### config.mk
export PLATFORM = asap7
export DESIGN_NAME = apb_cmd_master
export DESIGN_NICKNAME = d
export VERILOG_FILES = /design/src/rtl/apb_cmd_master.sv
export SDC_FILE = /design/constraint.sdc
export NUM_CORES = 1
export LEC_CHECK = 0
export BUFFER_PORTS_ARGS = -buffer_cell BUFx2_ASAP7_75t_R
export CAP_MARGIN = 40
export CORE_ASPECT_RATIO = 1.4
export CORE_MARGIN = 1.5
export CORE_UTILIZATION = 45
export CORNER = TC
export CTS_CLUSTER_DIAMETER = 10
export DETAILED_ROUTE_END_ITERATION = 8
export GPL_TIMING_DRIVEN = 1
export PLACE_DENSITY = 0.77
export SLEW_MARGIN = 20
export SYNTH_ARGS = -nofsm -noshare
export SYNTH_HDL_FRONTEND = slang
export SYNTH_SLANG_ARGS = --single-unit
### constraint.sdc
# times in ps, capacitances in fF
create_clock -name sys_clk -period 330 [get_ports sys_clk]
set_input_delay 16.5 -clock sys_clk [delete_from_list [all_inputs] [get_ports sys_clk]]
set_output_delay 16.5 -clock sys_clk [all_outputs]
set_load 2 [all_outputs]
### src/rtl/apb_cmd_master.sv
// APB4 requester: converts single-word commands into APB transfers, one in flight,
// and returns read data / slave error / bus-hang timeout on a response handshake.
module apb_cmd_master #(
    parameter int unsigned ADDR_W      = 16,
    parameter int unsigned DATA_W      = 32,
    parameter int unsigned TIMEOUT_CYC = 256
) (
    input  logic                  sys_clk,
    input  logic                  rst,
    // command side
    input  logic                  cmd_valid,
    output logic                  cmd_ready,
    input  logic [ADDR_W-1:0]     cmd_addr,
    input  logic                  cmd_write,
    input  logic [DATA_W-1:0]     cmd_wdata,
    input  logic [DATA_W/8-1:0]   cmd_strb,
    // response side
    output logic                  rsp_valid,
    input  logic                  rsp_ready,
    output logic [DATA_W-1:0]     rsp_rdata,
    output logic                  rsp_err,
    output logic                  rsp_timeout,
    // APB requester
    output logic [ADDR_W-1:0]     paddr,
    output logic                  psel,
    output logic                  penable,
    output logic                  pwrite,
    output logic [DATA_W-1:0]     pwdata,
    output logic [DATA_W/8-1:0]   pstrb,
    output logic [2:0]            pprot,
    input  logic [DATA_W-1:0]     prdata,
    input  logic                  pready,
    input  logic                  pslverr
);

    localparam int unsigned STRB_W  = DATA_W / 8;
    // Counter is kept at least one bit wide so a disabled timeout still elaborates.
    localparam int unsigned CNT_W   = (TIMEOUT_CYC == 0) ? 1 : $clog2(TIMEOUT_CYC + 1);
    localparam int unsigned TO_LAST = (TIMEOUT_CYC == 0) ? 0 : TIMEOUT_CYC - 1;
    localparam logic [CNT_W-1:0] CNT_MAX = '1;

    localparam logic [1:0] ST_IDLE   = 2'd0;
    localparam logic [1:0] ST_SETUP  = 2'd1;
    localparam logic [1:0] ST_ACCESS = 2'd2;
    localparam logic [1:0] ST_RESP   = 2'd3;

    logic [1:0]        state,       state_nxt;
    logic [CNT_W-1:0]  cnt,         cnt_nxt;
    logic              cmd_ready_nxt;
    logic              rsp_valid_nxt;
    logic [DATA_W-1:0] rsp_rdata_nxt;
    logic              rsp_err_nxt;
    logic              rsp_timeout_nxt;
    logic [ADDR_W-1:0] paddr_nxt;
    logic              psel_nxt;
    logic              penable_nxt;
    logic              pwrite_nxt;
    logic [DATA_W-1:0] pwdata_nxt;
    logic [STRB_W-1:0] pstrb_nxt;

    // Protection attributes are not used by the CSR completers.
    assign pprot = 3'b000;

    // State register and registered outputs.
    always_ff @(posedge sys_clk) begin
        if (rst) begin
            state       <= ST_IDLE;
            cnt         <= '0;
            cmd_ready   <= 1'b0;
            rsp_valid   <= 1'b0;
            rsp_rdata   <= '0;
            rsp_err     <= 1'b0;
            rsp_timeout <= 1'b0;
            paddr       <= '0;
            psel        <= 1'b0;
            penable     <= 1'b0;
            pwrite      <= 1'b0;
            pwdata      <= '0;
            pstrb       <= '0;
        end else begin
            state       <= state_nxt;
            cnt         <= cnt_nxt;
            cmd_ready   <= cmd_ready_nxt;
            rsp_valid   <= rsp_valid_nxt;
            rsp_rdata   <= rsp_rdata_nxt;
            rsp_err     <= rsp_err_nxt;
            rsp_timeout <= rsp_timeout_nxt;
            paddr       <= paddr_nxt;
            psel        <= psel_nxt;
            penable     <= penable_nxt;
            pwrite      <= pwrite_nxt;
            pwdata      <= pwdata_nxt;
            pstrb       <= pstrb_nxt;
        end
    end

    // Next-state and next-output logic; every value holds unless a transition changes it.
    always_comb begin
        state_nxt       = state;
        cnt_nxt         = cnt;
        cmd_ready_nxt   = cmd_ready;
        rsp_valid_nxt   = rsp_valid;
        rsp_rdata_nxt   = rsp_rdata;
        rsp_err_nxt     = rsp_err;
        rsp_timeout_nxt = rsp_timeout;
        paddr_nxt       = paddr;
        psel_nxt        = psel;
        penable_nxt     = penable;
        pwrite_nxt      = pwrite;
        pwdata_nxt      = pwdata;
        pstrb_nxt       = pstrb;

        case (state)
            ST_IDLE: begin
                cmd_ready_nxt = 1'b1;
                // cmd_ready is qualified so the first post-reset cycle cannot accept.
                if (cmd_valid && cmd_ready) begin
                    state_nxt     = ST_SETUP;
                    cmd_ready_nxt = 1'b0;
                    cnt_nxt       = '0;
                    psel_nxt      = 1'b1;
                    penable_nxt   = 1'b0;
                    paddr_nxt     = cmd_addr;
                    pwrite_nxt    = cmd_write;
                    pwdata_nxt    = cmd_write ? cmd_wdata : '0;
                    pstrb_nxt     = cmd_write ? cmd_strb  : '0;
                end
            end

            ST_SETUP: begin
                state_nxt   = ST_ACCESS;
                penable_nxt = 1'b1;
            end

            ST_ACCESS: begin
                if (pready) begin
                    // Completion takes priority over a coincident timeout.
                    state_nxt       = ST_RESP;
                    rsp_valid_nxt   = 1'b1;
                    rsp_rdata_nxt   = pwrite ? '0 : prdata;
                    rsp_err_nxt     = pslverr;
                    rsp_timeout_nxt = 1'b0;
                    psel_nxt        = 1'b0;
                    penable_nxt     = 1'b0;
                    paddr_nxt       = '0;
                    pwrite_nxt      = 1'b0;
                    pwdata_nxt      = '0;
                    pstrb_nxt       = '0;
                end else begin
                    if (cnt != CNT_MAX) begin
                        cnt_nxt = cnt + CNT_W'(1);
                    end
                    if ((TIMEOUT_CYC != 0) && (cnt == CNT_W'(TO_LAST))) begin
                        state_nxt       = ST_RESP;
                        rsp_valid_nxt   = 1'b1;
                        rsp_rdata_nxt   = '0;
                        rsp_err_nxt     = 1'b1;
                        rsp_timeout_nxt = 1'b1;
                        psel_nxt        = 1'b0;
                        penable_nxt     = 1'b0;
                        paddr_nxt       = '0;
                        pwrite_nxt      = 1'b0;
                        pwdata_nxt      = '0;
                        pstrb_nxt       = '0;
                    end
                end
            end

            ST_RESP: begin
                if (rsp_ready) begin
                    state_nxt       = ST_IDLE;
                    cnt_nxt         = '0;
                    cmd_ready_nxt   = 1'b1;
                    rsp_valid_nxt   = 1'b0;
                    rsp_rdata_nxt   = '0;
                    rsp_err_nxt     = 1'b0;
                    rsp_timeout_nxt = 1'b0;
                end
            end

            default: begin
                state_nxt = ST_IDLE;
            end
        endcase
    end

endmodule

==> impl_metrics.json <==
{
  "p_leak_nw": 88.45,
  "slew_headroom": 0.6891,
  "maxSlewViolCount": 0,
  "ys_types": 31,
  "cpMaxStageDelayCell": "DFFHQNx1",
  "finalSetupViolations": 0,
  "reg2reg_depth": 6,
  "globalplace.congestion": 0.5290,
  "final_cell_mix": "BUFx2 (389), DFFHQNx1 (102), INVx1 (101)",
  "worst_pin_slew_ps": 99.49,
  "routedWlPerCell_um": 1.938,
  "detail-route-antenna-nets": 0,
  "start_kind": "flop",
  "pwr-share-seq": 0.468,
  "gr-total-overflow": 0,
  "slowest_delay_ps": 69,
  "required_ps": 385,
  "wl_m2_um": 589,
  "dp_slack_ps": 19.21,
  "postCtsSetupBuffers": 0,
  "synth_seq_cells": 102,
  "period_share": 0.9658,
  "grt_max_degree": 38,
  "dp_hpwl_um": 1165,
  "drive_gt1_frac": 0.5407,
  "clock-root-buffer": "BUFx4",
  "synth_seq_area_share": 0.4866,
  "htreeDepth": 3,
  "rsz0062_at_grt": "no",
  "vias": 5925,
  "p_sw_mw": 0.2437,
  "dieWidth_um": 12.85,
  "syn_avg_cell_area_um2": 0.1298,
  "nets": 946,
  "period_minus_slack_ps": 318.7,
  "stdcell_area_um2": 94.39,
  "critPathCaptureType": "flop",
  "crit_type": "flop to flop",
  "dr_wl_m4_um": 159,
  "drt_wl_total_um": 1860,
  "placed_area_um2": 76.55,
  "netlist_instances": 471,
  "core_um2": 132.7,
  "syn_area_um2": 61.12,
  "p_per_area_nw_per_um2": 9204,
  "grt_pass1_wl_um": 2676,
  "post-route-util": 0.7114,
  "outcome": "completed",
  "cts.sinks": 102,
  "die_h_um": 16.79,
  "ctsHoldBuffers": 151,
  "initial_core_util": 0.4607,
  "critPathArrivalTime_ps": 374,
  "hold_path_depth": 4,
  "hp-class": "input pin to flop",
  "worstPathCellList": "OR5x1 -> OR5x2 -> AOI221x1 -> BUFx6f -> AND3x1 -> AO21x2",
  "ir_worst_vdd_uv": 4648,
  "cts_buffer_depth": 2,
  "cp_top_family": "simple AND/OR/NAND/NOR gates",
  "layout.cells.most_common": "BUFx2",
  "grt.total_usage": 0.09483,
  "die_area_um2": 215.7,
  "port_buffers": 181,
  "hold_violations": 0,
  "p_comb_frac": 0.223,
  "switching_share": 0.2805,
  "p_clk_frac": 0.309,
  "drc": 0,
  "drv_cap": 0,
  "cts_tree": "done",
  "fin_ws_ps": 11.27,
  "num_io_pins": 185,
  "via_per_inst": 6.172,
  "clk_latency_ps": 67,
  "yosysWarningCount": 1,
  "path_depth": 6,
  "diodes": 0,
  "crit_fanout": 37,
  "fin_cells": 960,
  "m3_length_um": 977,
  "clkTransAtPathRegs_ps": 33,
  "fin_tns_setup_ps": 0,
  "area_growth_pct": 54.44,
  "drt_iter0_drc": 138,
  "skew_ps": 5.016,
  "intPower_mw": 0.6250,
  "dp_cells": 736,
  "path_buf_inv": 1,
  "drtPass1Iterations": 6,
  "std_cell_rows": 50,
  "cts_resized": 0,
  "first_global_vias": 5609,
  "clock.fmax_mhz": 3137,
  "cts_made_buffers": 9
}
-- power by group through the flow --
stage / clock network (mW) / logic [mW] / registers (mW)
floorplan: 0 / 0.0978 / 0.421
global placement: 0 / 0.147 / 0.423
detailed placement: 0 / 0.150 / 0.423
CTS: 0.269 / 0.181 / 0.406
global route: 0.279 / 0.202 / 0.408
finish: 0.268 / 0.194 / 0.407
-- synth_stat cells --
master    count  area, um^2
BUFx2        26       1.895
AO221x1       1      0.1458
TIELOx1       1     0.04374
AND4x1        2      0.2041
OA22x2        2      0.2916
BUFx6f        1      0.1458
OA211x2       4      0.4666
AO21x1       14       1.225
AND5x1        1      0.1166
NAND3x1       1      0.1604
OA21x2        2      0.2041
AO22x1       33       4.330
OR4x2         1      0.1166
INVx1       101       4.418
AOI21x1       8      0.9331
NOR2x1       40       3.499
OR5x1         2      0.2333
AO21x2       29       2.960
AND2x2        2      0.1750
NAND2x1       7      0.6124
AO32x1       16       1.866
OR2x2         1     0.08748
OAI21x1       5      0.5832
BUFx3         8      0.6998
DFFHQNx1    102       29.74
OR5x2         1      0.1312
OR4x1         6      0.6124
AOI211x1      3      0.5249
OR3x1         8      0.6998
AOI221x1      2      0.4082
AND3x1       41       3.587
-- path summary, 6_finish.rpt --
path | end | startpoint | slack [ps]
worst max-delay path | pwdata[21] | cnt[2] | 11
worst min-delay path | rsp_rdata[25] | prdata[25] | 2
worst max register to register | pwdata[21] | cnt[2] | 11
worst min register to register | psel | psel | 58
-- cell families (layout without fill, tap and decap cells) --
family | after synthesis | in the layout | share of synthesized area
AOI/OAI and AO/OA | 119 | 119 | 0.2281
other | 1 | 3 | 0.0007156
buffers and inverters | 136 | 523 | 0.1171
and+or+nand+nor | 113 | 113 | 0.1675
DFF | 102 | 102 | 0.4866
-- per-stage QoR --
stage,hold slack (ps),power (mW)
finish,2.295,0.8688
detailed placement,40.39,0.5727
floorplan,23.46,0.5192
CTS,-21.29,0.8561
global placement,40.12,0.5695
global route,-0.6118,0.8895
-- metal layers --
layer,global-route usage,share of wire
M2,0.1787,0.32
M3,0.2106,0.53
M4,0.02637,0.085
M5,0.04184,0.072
M6,0,0
M7,0,0
-- layout make-up --
class,instances,area [um^2]
clock buffer,12,1.997
multi-input combinational,232,24.19
tap,100,2.916
tie,3,0.1312
timing repair buffer,406,30.31
inverter,101,4.418
fill,578,38.29
clock inverter,4,0.6853
sequential,102,29.74
-- worst min-delay path: stages --
cell,delay [ps]
BUFx2,16
BUFx2,17
BUFx2,17
AO22x1,21
-- state kept, by name (all words and copies together) (netlist names) --
name	count
pwrite	1
rsp_err	1
psel	1
rsp_timeout	1
state	2
rsp_rdata	32
pwdata	32
penable	1
pstrb	4
rsp_valid	1
cmd_ready	1
paddr	16
cnt	9
(Power assumes the default switching activity.)
